$ cat config.mk
export PLATFORM = ihp-sg13g2
export DESIGN_NAME = fetch_queue
export DESIGN_NICKNAME = d
export VERILOG_FILES = /design/src/rtl/fetch_pkg.sv /design/src/rtl/fetch_queue.sv
export SDC_FILE = /design/constraint.sdc
export NUM_CORES = 1
export LEC_CHECK = 0
export BUFFER_PORTS_ARGS = -buffer_cell sg13g2_buf_2
export CAP_MARGIN = 20
export CORE_ASPECT_RATIO = 1.75
export CORE_MARGIN = 20
export CORE_UTILIZATION = 54
export CTS_CLUSTER_DIAMETER = 40
export DETAILED_ROUTE_END_ITERATION = 7
export HOLD_SLACK_MARGIN = 0.02
export PLACE_DENSITY = 0.82
export SLEW_MARGIN = 20
export SYNTH_ARGS = -nofsm -noshare
export SYNTH_HDL_FRONTEND = slang
export SYNTH_SLANG_ARGS = --single-unit
export TNS_END_PERCENT = 100
$ cat constraint.sdc
create_clock -name clk -period 1.85 [get_ports clk]
set_clock_uncertainty 0.15 [all_clocks]
set_input_delay 0.185 -clock clk [delete_from_list [all_inputs] [get_ports clk]]
set_output_delay 0.185 -clock clk [all_outputs]
set_load 0.01 [all_outputs]
$ cat src/rtl/fetch_pkg.sv
// Shared types and constants for the instruction-fetch front end.
package fetch_pkg;

    localparam int XLEN = 32;
    localparam logic [XLEN-1:0] PC_STEP_DEF = 32'd4;

    typedef struct packed {
        logic [XLEN-1:0] pc;
        logic [XLEN-1:0] instr;
        logic            filled;
    } entry_t;

    localparam entry_t ENTRY_RESET = '{pc: 32'h0000_0000, instr: 32'h0000_0000, filled: 1'b0};

    function automatic logic [XLEN-1:0] pc_advance(input logic [XLEN-1:0] pc,
                                                   input logic [XLEN-1:0] step);
        return pc + step;
    endfunction

endpackage

$ cat src/rtl/fetch_queue.sv
// Fetch front end: issues one imem request per accepted PC, buffers responses
// in order and hands {pc, instr} to decode; redirects flush and drop in-flight data.
module fetch_queue
    import fetch_pkg::*;
#(
    parameter int              DEPTH   = 2,
    parameter logic [XLEN-1:0] PC_STEP = PC_STEP_DEF
) (
    input  logic            clk,
    input  logic            rst,
    input  logic [XLEN-1:0] pc_i,
    output logic [XLEN-1:0] pc_next_o,
    output logic            pc_en_o,
    output logic            imem_req_valid_o,
    output logic [XLEN-1:0] imem_req_addr_o,
    input  logic            imem_req_ready_i,
    input  logic            imem_rsp_valid_i,
    input  logic [XLEN-1:0] imem_rsp_data_i,
    input  logic            redirect_valid_i,
    input  logic [XLEN-1:0] redirect_pc_i,
    output logic            out_valid_o,
    output logic [XLEN-1:0] out_pc_o,
    output logic [XLEN-1:0] out_instr_o,
    input  logic            out_ready_i
);

    localparam int PW = $clog2(DEPTH);
    localparam int CW = $clog2(DEPTH + 1);
    localparam logic [CW-1:0] DEPTH_C = CW'(DEPTH);
    localparam logic [CW-1:0] CNT_ZERO = CW'(1'b0);
    localparam logic [CW-1:0] CNT_ONE  = CW'(1'b1);
    localparam logic [PW-1:0] PTR_ZERO = PW'(1'b0);
    localparam logic [PW-1:0] PTR_ONE  = PW'(1'b1);

    entry_t        entries_r [DEPTH];
    logic [PW-1:0] head_r;
    logic [PW-1:0] alloc_ptr_r;
    logic [PW-1:0] fill_ptr_r;
    logic [CW-1:0] alloc_cnt_r;
    logic [CW-1:0] outstanding_r;
    logic [CW-1:0] drop_cnt_r;

    entry_t head_entry_s;
    logic   req_valid_s;
    logic   accept_s;
    logic   rsp_fill_s;
    logic   out_valid_s;
    logic   pop_s;

    assign imem_req_addr_o = pc_i;

    // Handshake decode; counts are registered so a same-cycle pop never frees a slot early.
    always_comb begin
        head_entry_s = entries_r[head_r];
        req_valid_s  = !rst && !redirect_valid_i && (alloc_cnt_r < DEPTH_C) && (outstanding_r < DEPTH_C);
        accept_s     = req_valid_s && imem_req_ready_i;
        rsp_fill_s   = !rst && !redirect_valid_i && imem_rsp_valid_i && (drop_cnt_r == CNT_ZERO);
        out_valid_s  = !rst && !redirect_valid_i && head_entry_s.filled;
        pop_s        = out_valid_s && out_ready_i;
    end

    // PC register control and decode-side outputs; redirect outranks a normal advance.
    always_comb begin
        imem_req_valid_o = req_valid_s;
        out_valid_o      = out_valid_s;
        if (rst) begin
            pc_en_o     = 1'b0;
            pc_next_o   = pc_i;
            out_pc_o    = 32'h0000_0000;
            out_instr_o = 32'h0000_0000;
        end else begin
            out_pc_o    = head_entry_s.pc;
            out_instr_o = head_entry_s.instr;
            if (redirect_valid_i) begin
                pc_en_o   = 1'b1;
                pc_next_o = redirect_pc_i;
            end else if (accept_s) begin
                pc_en_o   = 1'b1;
                pc_next_o = pc_advance(pc_i, PC_STEP);
            end else begin
                pc_en_o   = 1'b0;
                pc_next_o = pc_i;
            end
        end
    end

    // Queue state: allocate on accept, fill on kept response, retire on pop, flush on redirect.
    always_ff @(posedge clk) begin
        if (rst) begin
            for (int i = 0; i < DEPTH; i++) begin
                entries_r[i] <= ENTRY_RESET;
            end
            head_r        <= PTR_ZERO;
            alloc_ptr_r   <= PTR_ZERO;
            fill_ptr_r    <= PTR_ZERO;
            alloc_cnt_r   <= CNT_ZERO;
            outstanding_r <= CNT_ZERO;
            drop_cnt_r    <= CNT_ZERO;
        end else if (redirect_valid_i) begin
            for (int i = 0; i < DEPTH; i++) begin
                entries_r[i] <= ENTRY_RESET;
            end
            head_r        <= PTR_ZERO;
            alloc_ptr_r   <= PTR_ZERO;
            fill_ptr_r    <= PTR_ZERO;
            alloc_cnt_r   <= CNT_ZERO;
            outstanding_r <= outstanding_r - CW'(imem_rsp_valid_i);
            drop_cnt_r    <= outstanding_r - CW'(imem_rsp_valid_i);
        end else begin
            if (accept_s) begin
                entries_r[alloc_ptr_r].pc     <= pc_i;
                entries_r[alloc_ptr_r].filled <= 1'b0;
                alloc_ptr_r                   <= alloc_ptr_r + PTR_ONE;
            end
            if (rsp_fill_s) begin
                entries_r[fill_ptr_r].instr  <= imem_rsp_data_i;
                entries_r[fill_ptr_r].filled <= 1'b1;
                fill_ptr_r                   <= fill_ptr_r + PTR_ONE;
            end
            if (imem_rsp_valid_i && (drop_cnt_r != CNT_ZERO)) begin
                drop_cnt_r <= drop_cnt_r - CNT_ONE;
            end
            if (pop_s) begin
                entries_r[head_r].filled <= 1'b0;
                head_r                   <= head_r + PTR_ONE;
            end
            outstanding_r <= outstanding_r + CW'(accept_s) - CW'(imem_rsp_valid_i);
            alloc_cnt_r   <= alloc_cnt_r + CW'(accept_s) - CW'(pop_s);
        end
    end

endmodule

$ cat ihp-sg13g2_excerpts/config.mk
# Some lines of ihp-sg13g2/config.mk
# A value set with ?= is a default, which the design's own settings replace.
export DONT_USE_CELLS += \
sg13g2_lgcp_1 \
sg13g2_sighold \
sg13g2_slgcp_1 \
sg13g2_dfrbp_2
export IO_PLACER_V ?= Metal2
export IO_PLACER_H ?= Metal3
export CORE_MARGIN ?= 17.5
export PLACE_DENSITY ?= 0.65
export MIN_ROUTING_LAYER    ?= Metal2
export MAX_ROUTING_LAYER    ?= Metal5
$ cat ihp-sg13g2_excerpts/tech.lef
# Some lines of ihp-sg13g2/lef/sg13g2_tech.lef
LAYER Metal2
  TYPE ROUTING ;
  DIRECTION VERTICAL ;
  PITCH 0.48 ;
  WIDTH 0.20 ;
END Metal2
LAYER Metal3
  TYPE ROUTING ;
  DIRECTION HORIZONTAL ;
  PITCH 0.42 ;
  WIDTH 0.20 ;
END Metal3
LAYER Metal4
  TYPE ROUTING ;
  DIRECTION VERTICAL ;
  PITCH 0.48 ;
  WIDTH 0.20 ;
END Metal4
LAYER Metal5
  TYPE ROUTING ;
  DIRECTION HORIZONTAL ;
  PITCH 0.42 ;
  WIDTH 0.20 ;
END Metal5
# Some lines of ihp-sg13g2/lef/sg13g2_stdcell.lef
SITE CoreSite
  CLASS CORE ;
  SIZE 0.48 BY 3.78 ;
END CoreSite
$ cat ihp-sg13g2_excerpts/setRC.tcl
# Some lines of ihp-sg13g2/setRC.tcl
# Resistance in kohm and capacitance in pF, per um of wire. Final timing uses extracted values instead.
set_layer_rc -layer Metal2 -resistance 2.53519E-03 -capacitance 1.69121E-04
set_layer_rc -layer Metal3 -resistance 1.54329E-03 -capacitance 1.82832E-04
set_layer_rc -layer Metal4 -resistance 6.31424E-04 -capacitance 1.66454E-04
set_layer_rc -layer Metal5 -resistance 6.84051E-04 -capacitance 8.57431E-05
set_wire_rc -signal -resistance 2.07259E-03 -capacitance 1.73072E-04
set_wire_rc -clock -resistance 2.48603E-03 -capacitance 1.44812E-04
$ cat ihp-sg13g2_excerpts/cells.lib
/* Excerpt of the cell library that the flow read, with its values unchanged. Cells: for some kinds
   of gate, the type with the most instances after synthesis (run 1). Some cells of the worst setup
   path after synthesis (run 1) are included. Some of that path's arcs have their delay table, with
   only the index points near the path's slews and loads. Further tables are examples, with their
   first few index points only. Everything else is left out. */
/* ihp-sg13g2/lib/sg13g2_stdcell_typ_1p20V_25C.lib */
library (sg13g2_stdcell_typ_1p20V_25C) {
  delay_model : table_lookup;
  capacitive_load_unit (1,pf);
  leakage_power_unit : "1pW";
  time_unit : "1ns";
  voltage_unit : "1V";
  nom_temperature : 25;
  nom_voltage : 1.2;
  operating_conditions (sg13g2_stdcell_typ_1p20V_25C) {
    process : 1;
    temperature : 25;
    voltage : 1.2;
  }
  lu_table_template (TIMING_DELAY_7x7ds1) {
    variable_1 : input_net_transition;
    variable_2 : total_output_net_capacitance;
  }
  power_lut_template (passive_POWER_7x1ds1) {
    variable_1 : input_transition_time;
  }
  cell (sg13g2_buf_1) {
    area : 7.2576;
    cell_leakage_power : 110.317;
    pin (X) {
      direction : "output";
      function : "A";
      max_capacitance : 0.3;
    }
    pin (A) {
      direction : "input";
      capacitance : 0.00226339;
    }
  }
  cell (sg13g2_buf_4) {
    area : 14.5152;
    pin (X) {
      direction : "output";
      function : "A";
      max_capacitance : 1.2;
      timing () {
        related_pin : "A";
        timing_sense : positive_unate;
        timing_type : combinational;
        cell_fall (TIMING_DELAY_7x7ds1) {
          index_1 ("0.0966, 0.174");
          index_2 ("0.001, 0.0936, 0.156");
          values ( \
            "0.0998451, 0.165055, 0.200625", \
            "0.124525, 0.191821, 0.227359" \
          );
        }
      }
    }
    pin (A) {
      direction : "input";
      capacitance : 0.00370215;
    }
  }
  cell (sg13g2_buf_8) {
    area : 23.5872;
    pin (X) {
      direction : "output";
      function : "A";
      max_capacitance : 2.4;
      timing () {
        related_pin : "A";
        timing_sense : positive_unate;
        timing_type : combinational;
        cell_fall (TIMING_DELAY_7x7ds1) {
          index_1 ("0.0186, 0.0966");
          index_2 ("0.001, 0.1872");
          values ( \
            "0.0630408, 0.128584", \
            "0.100198, 0.166951" \
          );
        }
      }
    }
    pin (A) {
      direction : "input";
      capacitance : 0.00856578;
    }
  }
  cell (sg13g2_dfrbpq_1) {
    area : 48.9888;
    cell_leakage_power : 510.516;
    pin (Q) {
      direction : "output";
      function : "IQ";
      max_capacitance : 0.3;
    }
    pin (CLK) {
      direction : "input";
      capacitance : 0.00276968;
      internal_power () {
        rise_power (passive_POWER_7x1ds1) {
          index_1 ("0.0186, 0.0966, 0.174");
          values ( \
            "0.0110468, 0.0106605, 0.0106869" \
          );
        }
      }
    }
    pin (D) {
      direction : "input";
      capacitance : 0.00141962;
    }
    pin (RESET_B) {
      direction : "input";
      capacitance : 0.00508666;
    }
    ff (IQ,IQN) {
      clear : "RESET_B'";
      clocked_on : "CLK";
      next_state : "D";
    }
  }
  cell (sg13g2_nand2_1) {
    area : 7.2576;
    cell_leakage_power : 81.2456;
    pin (Y) {
      direction : "output";
      function : "!(A*B)";
      max_capacitance : 0.3;
    }
    pin (A) {
      direction : "input";
      capacitance : 0.00288593;
    }
    pin (B) {
      direction : "input";
      capacitance : 0.00297812;
    }
  }
  cell (sg13g2_nand4_1) {
    area : 10.8864;
    pin (Y) {
      direction : "output";
      function : "!(A*B*C*D)";
      max_capacitance : 0.3;
      timing () {
        related_pin : "B";
        timing_sense : negative_unate;
        timing_type : combinational;
        cell_fall (TIMING_DELAY_7x7ds1) {
          index_1 ("0.174, 0.3294");
          index_2 ("0.001, 0.0234");
          values ( \
            "0.115536, 0.311595", \
            "0.142168, 0.366828" \
          );
        }
      }
    }
    pin (A) {
      direction : "input";
      capacitance : 0.00287103;
    }
    pin (B) {
      direction : "input";
      capacitance : 0.00301034;
    }
    pin (C) {
      direction : "input";
      capacitance : 0.00302907;
    }
    pin (D) {
      direction : "input";
      capacitance : 0.00299934;
    }
  }
  cell (sg13g2_nor3_1) {
    area : 9.072;
    pin (Y) {
      direction : "output";
      function : "!(A+B+C)";
      max_capacitance : 0.3;
      timing () {
        related_pin : "C";
        timing_sense : negative_unate;
        timing_type : combinational;
        cell_fall (TIMING_DELAY_7x7ds1) {
          index_1 ("0.174, 0.3294");
          index_2 ("0.001, 0.0234");
          values ( \
            "0.0598103, 0.153787", \
            "0.0751983, 0.2049" \
          );
        }
      }
    }
    pin (A) {
      direction : "input";
      capacitance : 0.00301098;
    }
    pin (B) {
      direction : "input";
      capacitance : 0.00302226;
    }
    pin (C) {
      direction : "input";
      capacitance : 0.00289876;
    }
  }
  cell (sg13g2_nor4_1) {
    area : 10.8864;
    pin (Y) {
      direction : "output";
      function : "!(A+B+C+D)";
      max_capacitance : 0.3;
      timing () {
        related_pin : "B";
        timing_sense : negative_unate;
        timing_type : combinational;
        cell_rise (TIMING_DELAY_7x7ds1) {
          index_1 ("0.0186, 0.0966");
          index_2 ("0.001, 0.0234");
          values ( \
            "0.110973, 0.377816", \
            "0.136035, 0.404107" \
          );
        }
      }
    }
    pin (A) {
      direction : "input";
      capacitance : 0.00298675;
    }
    pin (B) {
      direction : "input";
      capacitance : 0.003003;
    }
    pin (C) {
      direction : "input";
      capacitance : 0.00297233;
    }
    pin (D) {
      direction : "input";
      capacitance : 0.00283259;
    }
  }
  cell (sg13g2_nor4_2) {
    area : 21.7728;
    pin (Y) {
      direction : "output";
      function : "!(A+B+C+D)";
      max_capacitance : 0.6;
      timing () {
        related_pin : "A";
        timing_sense : negative_unate;
        timing_type : combinational;
        cell_rise (TIMING_DELAY_7x7ds1) {
          index_1 ("0.0186, 0.0966");
          index_2 ("0.001, 0.0468");
          values ( \
            "0.111204, 0.386114", \
            "0.13666, 0.41212" \
          );
        }
      }
      timing () {
        related_pin : "B";
        timing_sense : negative_unate;
        timing_type : combinational;
        cell_rise (TIMING_DELAY_7x7ds1) {
          index_1 ("0.0186, 0.0966");
          index_2 ("0.001, 0.0468, 0.078");
          values ( \
            "0.106402, 0.381209, 0.565723", \
            "0.131772, 0.407908, 0.592791" \
          );
        }
      }
    }
    pin (A) {
      direction : "input";
      capacitance : 0.00575888;
    }
    pin (B) {
      direction : "input";
      capacitance : 0.00571716;
    }
    pin (C) {
      direction : "input";
      capacitance : 0.00567206;
    }
    pin (D) {
      direction : "input";
      capacitance : 0.00553397;
    }
  }
  cell (sg13g2_o21ai_1) {
    area : 9.072;
    cell_leakage_power : 126.64;
    pin (Y) {
      direction : "output";
      function : "!((A1+A2)*B1)";
      max_capacitance : 0.3;
    }
    pin (A1) {
      direction : "input";
      capacitance : 0.00337155;
    }
    pin (A2) {
      direction : "input";
      capacitance : 0.0033406;
    }
    pin (B1) {
      direction : "input";
      capacitance : 0.00320963;
    }
  }
}
### Use of the excerpt's cells after synthesis (run 1)

Cells by type
* nand2_1: number 221, area 1603.9 µm²
* o21ai_1: number 155, area 1406.2 µm²
* dfrbpq_1: number 140, area 6858.4 µm²
* buf_1: number 107, area 776.6 µm²
* nor3_1: number 18, area 163.3 µm²
* nor4_1: number 10, area 108.9 µm²
* nand4_1: number 4, area 43.5 µm²
* nor4_2: number 2, area 43.5 µm²
* buf_8: number 1, area 23.6 µm²
* buf_4: number 1, area 14.5 µm²
* types not in the excerpt (19): number 375, area 3374.4 µm²
* total: number 1034, area 14416.8 µm²

### Worst setup path after synthesis (run 1), arc by arc

Ideal clock, no wire load.

* path type: input -> output
* input arrival: 0.1850 ns

Arcs
* buf_8: arc A->X, transitions fall->fall, input transition 0.0000 ns, output load 0.0284 pF, cell delay 0.0638 ns, arrival at the output 0.2488 ns
* nor4_2: arc B->Y, transitions fall->rise, input transition 0.0256 ns, output load 0.0250 pF, cell delay 0.2530 ns, arrival at the output 0.5018 ns
* nand4_1: arc B->Y, transitions rise->fall, input transition 0.2683 ns, output load 0.0036 pF, cell delay 0.1560 ns, arrival at the output 0.6577 ns
* buf_4: arc A->X, transitions fall->fall, input transition 0.1083 ns, output load 0.0321 pF, cell delay 0.1256 ns, arrival at the output 0.7833 ns
* nor4_2: arc A->Y, transitions fall->rise, input transition 0.0416 ns, output load 0.0208 pF, cell delay 0.2378 ns, arrival at the output 1.0211 ns
* nor3_1: arc C->Y, transitions rise->fall, input transition 0.2349 ns, output load 0.0030 pF, cell delay 0.0755 ns, arrival at the output 1.0967 ns
* nor4_1: arc B->Y, transitions fall->rise, input transition 0.0559 ns, output load 0.0100 pF, cell delay 0.2304 ns, arrival at the output 1.3271 ns

* data arrival time: 1.3271 ns
* required time: 1.5150 ns
* slack: 0.1879 ns

==> results.yml, run 1 <==
cells_and_area:
  commonest_cells_after_routing_fill_and_taps_aside: "buf_2 (252), nand2_1 (219), o21ai_1 (155), buf_1 (144), tiehi (140)"
  postLayoutCellArea_um2: 21000
  instances_no_fill: 1590
  post-route-util_pct: 80.7
  commonest_non_fill_non_tap_cell_in_the_layout: "buf_2"
  num-nets-final: 1682
  post_route_cells_drive_above_1_share_pct: 21.8
  area.growth.synth_to_final_pct: 45.5
  diodes: 0
routing:
  top_layer_used: "Metal5"
  wl_metal2_mm: 21.3
  antenna_left: 0
  drt_iter0_drc: 647
  via_count: 9178
  drt_drc_violations_left: 0
  dr.pass1.iters: 4
  detailed_routed_wire_length_on_metal3_mm: 16.8
  total_routed_length_mm: 41.8
  detail_route.vias_per_cell: 5.77
  routedWlPerCell_um: 26.3
  metal4_wl_mm: 3.75
setup_path:
  critPathLaunchType: "flop"
  critPathMaxFanout: 6
  timing.critical_path.to_type: "primary output"
  worst_ep_arrival_time_ns: 1.70
  critPathKind: "flop to primary output"
  critical_path_required_ns: 1.51
run:
  max_cap_viol_count: 0
power:
  power.leakage_nw: 488
  ir_worst_vdd_mv: 15.6
  internal_power_mw: 7.08
  clock_power_share_pct: 42.9
  power.switching_fraction_pct: 17.9
  powerDensity_nw_per_um2: 411
  combinationalPowerShare_pct: 8.2
  seq_power_share_pct: 48.9
  net-switching-power_mw: 1.55
  power.total_mw: 8.63
placement:
  pre_cts_ws_ns: 0.0556
  place_congestion: 0.647
  dp_hpwl_mm: 28.5
  place_inst: 1428
  dpl_cell_area_um2: 17700
  count_of_input_and_output_buffers: 232
floorplanning:
  rows: 56
  pin_count: 233
  floorplan.die.width_um: 164
  fp.dieArea_um2: 41900
  chipHeight_um: 256
  initial_cell_density_of_the_core_pct: 55.4
  well_tap_count: 0
  core_um2: 26000
synthesis:
  synth.ff_latch_count: 140
  post_synth_inst_count: 1034
  avgSynthCellArea_um2: 13.9
  synth.yosys.seq_area_share_pct: 47.6
  synth.distinct_cells: 29
  yosys_warnings: 1
  post_synthesis_cell_area_um2: 14400
global_route:
  grt_pass1_vias: 8796
  grt_pass1_wl_mm: 62.0
  grt.overflow.total: 0
  largest_net_degree_at_the_start_of_global_routing: 17
  antenna_found_initial: 0
  globalRouteTotalUtil_pct: 12.9
status:
  run_status: "complete, but fails checks"
  failed_checks: "fanout limit, setup timing"
timing:
  setup_viol_count_final: 24
  fmaxAchievable_mhz: 491
  hold_slack_ns: 0.0629
  final_max_slew_viol_count: 0
  totalNegativeSetupSlack_ns: -2.80
  final_report_hold_violation_count: 0
  slew_headroom_pct: 87.0
  max_fanout_violation_count: 1
  worst_slew_pin_slew_ns: 0.326
  final_period_minus_worst_setup_slack_ns: 2.04
  rsz0062_at_grt: "yes"
  final_min_period_over_clock_period_pct: 110
  layout_setup_ws_ns: -0.187
clock_network:
  clockRootBuffer: "buf_8"
  worst_setup_hold_path_clk_slew_ns: 0.02
  cts-buffers-inserted: 49
  cts_sinks: 140
  clock_tree.buffer_depth: 3
  cts_tree: "done"
  clk-insertion-delay-late_ns: 0.36
  htree_levels: 5
hold_path:
  hold_class: "input port to flop"
==> synthesized netlist by cell type <==
master / instances / share of area (%)
mux2_1: 2 / 0.25
nand2_1: 221 / 11
inv_1: 49 / 1.9
dfrbpq_1: 140 / 48
and2_1: 7 / 0.44
buf_8: 1 / 0.16
and4_1: 4 / 0.40
a221oi_1: 11 / 1.1
a22oi_1: 10 / 0.75
or3_1: 2 / 0.18
nor4_1: 10 / 0.76
buf_2: 9 / 0.57
nor2b_1: 3 / 0.19
nand4_1: 4 / 0.30
a21oi_1: 75 / 4.7
nand3_1: 77 / 4.8
o21ai_1: 155 / 9.8
tiehi: 1 / 0.050
nor2_1: 30 / 1.5
buf_4: 1 / 0.10
or4_1: 3 / 0.30
nand2b_1: 74 / 4.7
a21o_1: 6 / 0.53
buf_1: 107 / 5.4
and3_1: 3 / 0.26
or2_1: 3 / 0.19
xnor2_1: 6 / 0.60
nor4_2: 2 / 0.30
nor3_1: 18 / 1.1
==> routing by layer <==
layer	GRT usage (%)	vias up
Metal4	1.01	2
Metal1	-	4513
Metal5	0	-
Metal2	34.6	4154
Metal3	17.9	509
==> registers in the layout, summed over array words and instances, names as in the netlist, named ones only <==
name,flops
outstanding_r,2
drop_cnt_r,2
alloc_cnt_r,2
alloc_ptr_r,1
fill_ptr_r,1
head_r,1
entries_r,130
==> layout make-up <==
class                   instances  area (µm²)
flip-flops and latches        140        6860
multi-input cells             726        6630
fillers                       997        5030
repair buffers                474        4630
clock buffers                  49        1500
tie cells                     140        1020
inverters                      49         267
clock inverters                12        65.3
==> power groups by stage <==
| stage | combinational (mW) | sequential (mW) | clock [mW] |
|---|---|---|---|
| floorplan | 0.296 | 4.24 | 0 |
| global placement | 0.552 | 4.25 | 0 |
| detailed placement | 0.562 | 4.25 | 0 |
| CTS | 0.661 | 4.22 | 3.72 |
| global route | 0.768 | 4.22 | 3.87 |
| finish | 0.711 | 4.22 | 3.70 |
==> worst paths after layout <==
path                                        from          endpoint  slack (ns)  cells past startpoint
worst min-delay path            redirect_valid_i     drop_cnt_r[1]        0.06                      4
worst max register to register  outstanding_r[1]  entries_r[1][42]        0.18                     10
worst max-delay path            outstanding_r[1]     pc_next_o[13]       -0.19                      9
worst min register to register            head_r   entries_r[1][0]        0.13                      1
==> worst max-delay path, stage by stage, from the launching register on <==
cell	delay, ns
dfrbpq_2	0.20
nor4_2	0.14
buf_2	0.14
nand4_1	0.17
buf_4	0.15
buf_1	0.08
nor3_2	0.08
o21ai_1	0.09
a221oi_1	0.17
buf_2	0.13
==> kinds of logic (layout without fill, tap and decap cells) <==
group                  after synthesis  after routing  share of synthesized area [%]
multiplexers                         2              2                          0.252
AO/OA/AOI/OAI                      257            257                           16.9
AND/OR/NAND/NOR                    461            461                           26.6
other                                1            140                         0.0503
flip-flops                         140            140                           47.6
XOR/XNOR                             6              6                          0.604
buffers and inverters              167            584                           8.07
==> what timing repair did <==
action / in CTS / in global routing
gates cloned: 0 / 0
pin swaps: 8 / 19
hold buffers: 69 / 0
endpoints found under the hold margin: 134 / 0
resized for setup: 24 / 27
setup endpoints to repair: 25 / 55
setup buffers: 12 / 21
Power figures use the tool's default switching activity.
==> run 2: changes to the inputs <==
--- a/config.mk
+++ b/config.mk
@@ -5,16 +5,16 @@
 export SDC_FILE = /design/constraint.sdc
 export NUM_CORES = 1
 export LEC_CHECK = 0
-export BUFFER_PORTS_ARGS = -buffer_cell sg13g2_buf_2
 export CAP_MARGIN = 20
 export CORE_ASPECT_RATIO = 1.75
 export CORE_MARGIN = 20
-export CORE_UTILIZATION = 54
+export CORE_UTILIZATION = 63
 export CTS_CLUSTER_DIAMETER = 40
 export DETAILED_ROUTE_END_ITERATION = 7
+export DONT_BUFFER_PORTS = 1
 export HOLD_SLACK_MARGIN = 0.02
 export PLACE_DENSITY = 0.82
-export SLEW_MARGIN = 20
+export SLEW_MARGIN = 10
 export SYNTH_ARGS = -nofsm -noshare
 export SYNTH_HDL_FRONTEND = slang
 export SYNTH_SLANG_ARGS = --single-unit
==> run 2 against run 1 <==
The run still ends with fanout limit, setup timing unresolved. Register-to-register slack improved by 0.09 ns. First-iteration DRC count grew 16%. Total power is 2.6% lower. Via count decreased by 7.3%. Cell count decreased by 16%. Cell area is 11% lower. Non-clock buffer count decreased by 257. Hold slack worse by 0.030 ns. Fmax is 0.92% lower. Largest power group unchanged.
==> results.yml, run 2 (synthesized netlist as in run 1, its figures left out) <==
placement:
  count_of_input_and_output_buffers: 0
  place_inst: 1173
  dp_hpwl_mm: 24.3
  place_congestion: 0.631
  dpl_cell_area_um2: 15400
cells_and_area:
  largest_reg_flops: 130
  commonest_non_fill_non_tap_cell_in_the_layout: "nand2_1"
  post_route_cells_drive_above_1_share_pct: 8.33
  num-nets-final: 1425
  regMostFlops: "entries_r"
  commonest_cells_after_routing_fill_and_taps_aside: "nand2_1 (219), o21ai_1 (155), tiehi (140), dfrbpq_1 (137), buf_1 (116)"
  n_fill_cell: 814
  area.growth.synth_to_final_pct: 29.3
  instances_no_fill: 1339
  postLayoutCellArea_um2: 18600
global_route:
  grt_pass1_vias: 7957
  largest_net_degree_at_the_start_of_global_routing: 87
  globalRouteTotalUtil_pct: 13.2
  antenna_found_initial: 1
  grt_pass1_wl_mm: 55.6
  grt.overflow.total: 0
floorplanning:
  well_tap_count: 0
  rows: 52
  fp.dieArea_um2: 37100
  initial_cell_density_of_the_core_pct: 64.5
  floorplan.die.width_um: 154
  chipHeight_um: 240
  core_um2: 22400
  pin_count: 233
timing:
  max_fanout_violation_count: 1
  final_period_minus_worst_setup_slack_ns: 2.06
  rsz0062_at_grt: "yes"
  final_min_period_over_clock_period_pct: 111
  setup_viol_count_final: 26
  worst_slew_pin_slew_ns: 0.559
  final_max_slew_viol_count: 0
  layout_setup_ws_ns: -0.206
  slew_headroom_pct: 77.7
  fmaxAchievable_mhz: 486
  final_report_hold_violation_count: 0
clock_network:
  cts_tree: "done"
  htree_levels: 5
  clockRootBuffer: "buf_8"
  worst_setup_hold_path_clk_slew_ns: 0.03
  clock_tree.buffer_depth: 3
  cts_sinks: 140
  clk-insertion-delay-late_ns: 0.36
  cts-buffers-inserted: 49
routing:
  total_routed_length_mm: 37.9
  routedWlPerCell_um: 28.3
  drt_iter0_drc: 750
  via_count: 8505
  antenna_left: 0
  drt_drc_violations_left: 0
  dr.pass1.iters: 5
  detail_route.vias_per_cell: 6.35
setup_path:
  critPathMaxFanout: 7
  critPathLaunchType: "flop"
  critical_path_required_ns: 1.51
  worst_ep_arrival_time_ns: 1.72
  critPathKind: "flop to primary output"
  timing.critical_path.to_type: "primary output"
run:
  max_cap_viol_count: 0
status:
  run_status: "complete, but fails checks"
  failed_checks: "fanout limit, setup timing"
power:
  ir_worst_vdd_mv: 23.2
  power.leakage_nw: 374
  powerDensity_nw_per_um2: 451
hold_path:
  hold_class: "input port to flop"
[run 2: cell count changes in the layout (fill, tap and decap cells not counted), moves of 2 or more]
| cell | delta |
|---|---|
| buf_2 | -224 |
| nor3_2 | -4 |
| nor4_2 | -2 |
| a21oi_2 | +2 |
| buf_4 | -4 |
| a21oi_1 | -2 |
| nor3_1 | +4 |
| dlygate4sd3_1 | +2 |
| nor4_1 | +2 |
| antennanp | +6 |
| buf_1 | -28 |
| buf_8 | -3 |
[run 2: cell type report]
cell class | instances | area [µm²] | share of cell area (%)
clock inverter | 12 | 65.3 | 0.350
antenna | 6 | 32.7 | 0.175
timing repair buffer | 217 | 2300 | 12.4
multi-input combinational | 726 | 6590 | 35.4
sequential | 140 | 6860 | 36.8
inverter | 49 | 267 | 1.43
clock buffer | 49 | 1500 | 8.07
tie | 140 | 1020 | 5.45
[run 2: worst paths after layout]
kind / from / endpoint / slack (ns) / cells after the start
setup / recovery: alloc_cnt_r[1] / pc_next_o[16] / -0.21 / 7
hold / removal: redirect_valid_i / entries_r[0][0] / 0.03 / 4
setup reg to reg: alloc_cnt_r[1] / entries_r[0][35] / 0.27 / 8
hold reg to reg: entries_r[1][64] / entries_r[1][64] / 0.13 / 2
[run 2: repair_timing]
item,4_1_cts,5_1_grt
resized for setup,29,12
cloned,0,0
hold buffers,71,0
hold endpoints to repair,139,0
pin swaps,18,17
setup buffers,19,10
setup endpoints to repair,27,41
[run 2: metal layers]
metal / global-route usage (%) / share of wire (%) / vias up / wire, µm
Metal2: 34.4 / 48 / 3872 / 18300
Metal1: - / - / 4017 / -
Metal4: 1.23 / 10 / 20 / 3980
Metal3: 18.8 / 40 / 596 / 15400
Metal5: 0.202 / 0.87 / - / 330
[run 2: worst max-delay path, stage by stage (launching register included)]
cell,delay [ns]
dfrbpq_2,0.19
nor4_2,0.15
buf_2,0.17
nand4_1,0.16
buf_2,0.17
nor4_2,0.20
o21ai_1,0.17
a21oi_2,0.14
[run 2: metrics by stage]
| stage | util [%] | setup TNS, ns | power (mW) | worst slack [ns] | hold slack (ns) |
|---|---|---|---|---|---|
| final | 83.4 | -3.38 | 8.40 | -0.206 | 0.0328 |
| after detailed placement | 69.0 | -0.0241 | 4.59 | -0.0241 | 0.130 |
| after CTS | 82.6 | -1.14 | 8.37 | -0.0858 | 0.0330 |
| after floorplan | - | 0 | 4.54 | 0.188 | 0.106 |
| after global placement | 69.0 | -0.000282 | 4.59 | -0.000282 | 0.119 |
| after global routing | 83.4 | -5.55 | 8.61 | -0.296 | 0.0682 |
[run 2: power by group]
group	internal, mW	total (mW)	switching (mW)
clock network	2.58	3.69	1.12
registers	4.19	4.22	0.0248
logic	0.196	0.493	0.297
==> run 3: changes to the inputs <==
--- a/config.mk
+++ b/config.mk
@@ -5,6 +5,7 @@
 export SDC_FILE = /design/constraint.sdc
 export NUM_CORES = 1
 export LEC_CHECK = 0
+export ABC_AREA = 1
 export CAP_MARGIN = 20
 export CORE_ASPECT_RATIO = 1.75
 export CORE_MARGIN = 20
==> constraint.sdc (replaced) <==
create_clock -name clk -period 2 [get_ports clk]
set_clock_uncertainty 0.15 [all_clocks]
set_input_delay 0.3 -clock clk [delete_from_list [all_inputs] [get_ports clk]]
set_output_delay 0.3 -clock clk [all_outputs]
set_load 0.01 [all_outputs]
==> run 3 against run 2 <==
The run still ends with fanout limit, setup timing unresolved. Cell area shrank 3.2%. Synthesized cell count is 2.3% lower. Critical path type unchanged. Clock-buffer cell count unchanged. Hold slack improved by 0.029 ns.
==> results.yml, run 3 <==
routing:
  metal4_wl_mm: 3.47
  wl_metal2_mm: 18.8
  detailed_routed_wire_length_on_metal3_mm: 15.0
  detail_route.vias_per_cell: 6.25
  drt_iter0_drc: 714
  dr.pass1.iters: 4
  antenna_left: 0
  total_routed_length_mm: 37.3
  via_count: 8253
  drt_drc_violations_left: 0
  routedWlPerCell_um: 28.2
clock_network:
  worst_setup_hold_path_clk_slew_ns: 0.03
  cts_sinks: 140
  htree_levels: 5
  clock_tree.buffer_depth: 3
  clk-insertion-delay-late_ns: 0.37
  clockRootBuffer: "buf_8"
  cts_tree: "done"
  cts-buffers-inserted: 49
synthesis:
  synth.ff_latch_count: 140
  synth_top_cells_by_count: "nand2_1 (208), o21ai_1 (203), inv_1 (167)"
  count_leader_synth: "nand2_1"
  avgSynthCellArea_um2: 13.6
  post_synth_inst_count: 1010
  post_synthesis_cell_area_um2: 13700
  synth_ff_type: "dfrbpq_1"
  yosys.area.top_type: "dfrbpq_1"
  synth.distinct_cells: 20
  synth_area_leaders: "dfrbpq_1 (50%), o21ai_1 (13%), nand2_1 (11%)"
  share_of_the_synthesized_area_in_the_top_cell_type_pct: 50.1
  yosys_warnings: 1
  synth.yosys.seq_area_share_pct: 50.1
placement:
  place_inst: 1179
  dpl_cell_area_um2: 15000
  count_of_input_and_output_buffers: 0
  place_congestion: 0.610
  dp_hpwl_mm: 24.4
global_route:
  largest_net_degree_at_the_start_of_global_routing: 32
  grt_pass1_wl_mm: 56.8
  antenna_found_initial: 0
  grt.overflow.total: 0
  grt_pass1_vias: 7862
  globalRouteTotalUtil_pct: 14.2
cells_and_area:
  regMostFlops: "entries_r"
  diodes: 0
  postLayoutCellArea_um2: 18000
  instances_no_fill: 1321
  largest_reg_flops: 130
  num-nets-final: 1413
  area.growth.synth_to_final_pct: 31.8
  post_route_cells_drive_above_1_share_pct: 11.6
  commonest_cells_after_routing_fill_and_taps_aside: "o21ai_1 (203), nand2_1 (174), inv_1 (169), tiehi (140), dfrbpq_1 (139)"
  commonest_non_fill_non_tap_cell_in_the_layout: "o21ai_1"
timing:
  layout_setup_ws_ns: -0.512
  max_fanout_violation_count: 1
  slew_headroom_pct: 86.3
  final_min_period_over_clock_period_pct: 126
  rsz0062_at_grt: "yes"
  worst_slew_pin_slew_ns: 0.343
  final_max_slew_viol_count: 0
  final_report_hold_violation_count: 0
  setup_viol_count_final: 22
  fmaxAchievable_mhz: 398
  final_period_minus_worst_setup_slack_ns: 2.51
  hold_slack_ns: 0.0616
floorplanning:
  rows: 50
  floorplan.die.width_um: 151
  initial_cell_density_of_the_core_pct: 65.3
  pin_count: 233
  chipHeight_um: 235
  core_um2: 21000
  well_tap_count: 0
  fp.dieArea_um2: 35600
setup_path:
  critPathMaxFanout: 4
  worst_ep_arrival_time_ns: 2.06
  timing.critical_path.to_type: "primary output"
  critPathKind: "flop to primary output"
  critPathLaunchType: "flop"
  critical_path_required_ns: 1.55
  worst_case_register_to_register_setup_slack_ns: 0.42
power:
  combinationalPowerShare_pct: 6.1
  power.switching_fraction_pct: 17.5
  power.total_mw: 7.80
  ir_worst_vdd_mv: 6.50
  internal_power_mw: 6.44
  net-switching-power_mw: 1.36
  seq_power_share_pct: 50.0
  power.leakage_nw: 341
  powerDensity_nw_per_um2: 432
  clock_power_share_pct: 43.9
run:
  max_cap_viol_count: 0
status:
  failed_checks: "fanout limit, setup timing"
  run_status: "complete, but fails checks"
hold_path:
  hold_class: "input port to flop"
==> run 3: changes by cell type after synthesis, moves of 8 or more <==
cell	delta
inv_1	+118
nand2b_1	-72
o21ai_1	+48
nand3_1	-47
a22oi_1	+20
buf_1	-17
nand2_1	-13
a221oi_1	-11
nor3_1	-11
nor4_1	-9
buf_2	-8
==> run 3: critical path, cell delays in order (launching register included) <==
cell,delay [ns]
dfrbpq_2,0.19
nor2_2,0.09
nand4_1,0.19
nor3_2,0.12
nand4_1,0.17
nor3_2,0.14
nand4_1,0.11
buf_2,0.12
nor3_2,0.12
buf_2,0.14
buf_1,0.09
inv_2,0.04
nand2_2,0.03
nand3_1,0.08
nand2_2,0.07
==> run 3: final cells by class <==
cell class	instances	area (µm²)
Tie cell	140	1020
Clock buffer	49	1500
Sequential cell	140	6860
Inverter	167	934
Clock inverter	12	65.3
Fill cell	658	2910
Multi-Input combinational cell	611	5440
Timing Repair Buffer	202	2230
==> run 3: routing by layer <==
metal / vias to the layer above / part of all wire (%) / track usage [%]
Metal4: 4 / 9.3 / 1.04
Metal2: 3845 / 50 / 39.2
Metal3: 576 / 40 / 19.2
Metal5: - / 0.083 / 0
Metal1: 3828 / - / -
==> run 3: repair_timing <==
item	in CTS	in global routing
hold endpoints to repair	127	0
setup buffers	36	9
resized for setup	58	33
hold buffers	63	0
pin swaps	9	17
cloned	0	0
setup endpoints to repair	22	106
==> run 3: worst paths after layout <==
path / cells past startpoint / start / endpoint
worst min-delay path: 3 / pc_i[4] / entries_r[1][37]
worst min register to register: 2 / entries_r[1][60] / entries_r[1][60]
worst max-delay path: 14 / alloc_cnt_r[1] / pc_next_o[23]
worst max register to register: 11 / alloc_cnt_r[1] / entries_r[1][33]
==> run 3: metrics by stage <==
step                setup TNS, ns  setup WS, ns  util (%)
floorplan                  -0.580       -0.0974         -
CTS                         -9.11        -0.401      86.2
global route               -11.01        -0.613      86.1
finish                      -8.51        -0.512      86.1
global placement           -0.507       -0.0860      71.6
detailed placement         -0.969        -0.134      71.6
==> run 3: cells by family (layout without fill, tap and decap cells) <==
group	count (synthesis)	in the layout	share of synthesized area, %
xor+xnor	3	3	0.318
buf+inv	258	430	11.5
compound gates	312	312	21.1
simple gates	296	296	16.9
other cells	1	140	0.0530
flops	140	140	50.1
==> run 3: power groups by stage <==
stage                     clock network (mW)  logic [mW]  registers [mW]
after floorplan                            0       0.266            3.92
after global placement                     0       0.332            3.93
after detailed placement                   0       0.337            3.93
after CTS                               3.41       0.456            3.90
after global routing                    3.56       0.522            3.90
final                                   3.42       0.478            3.90
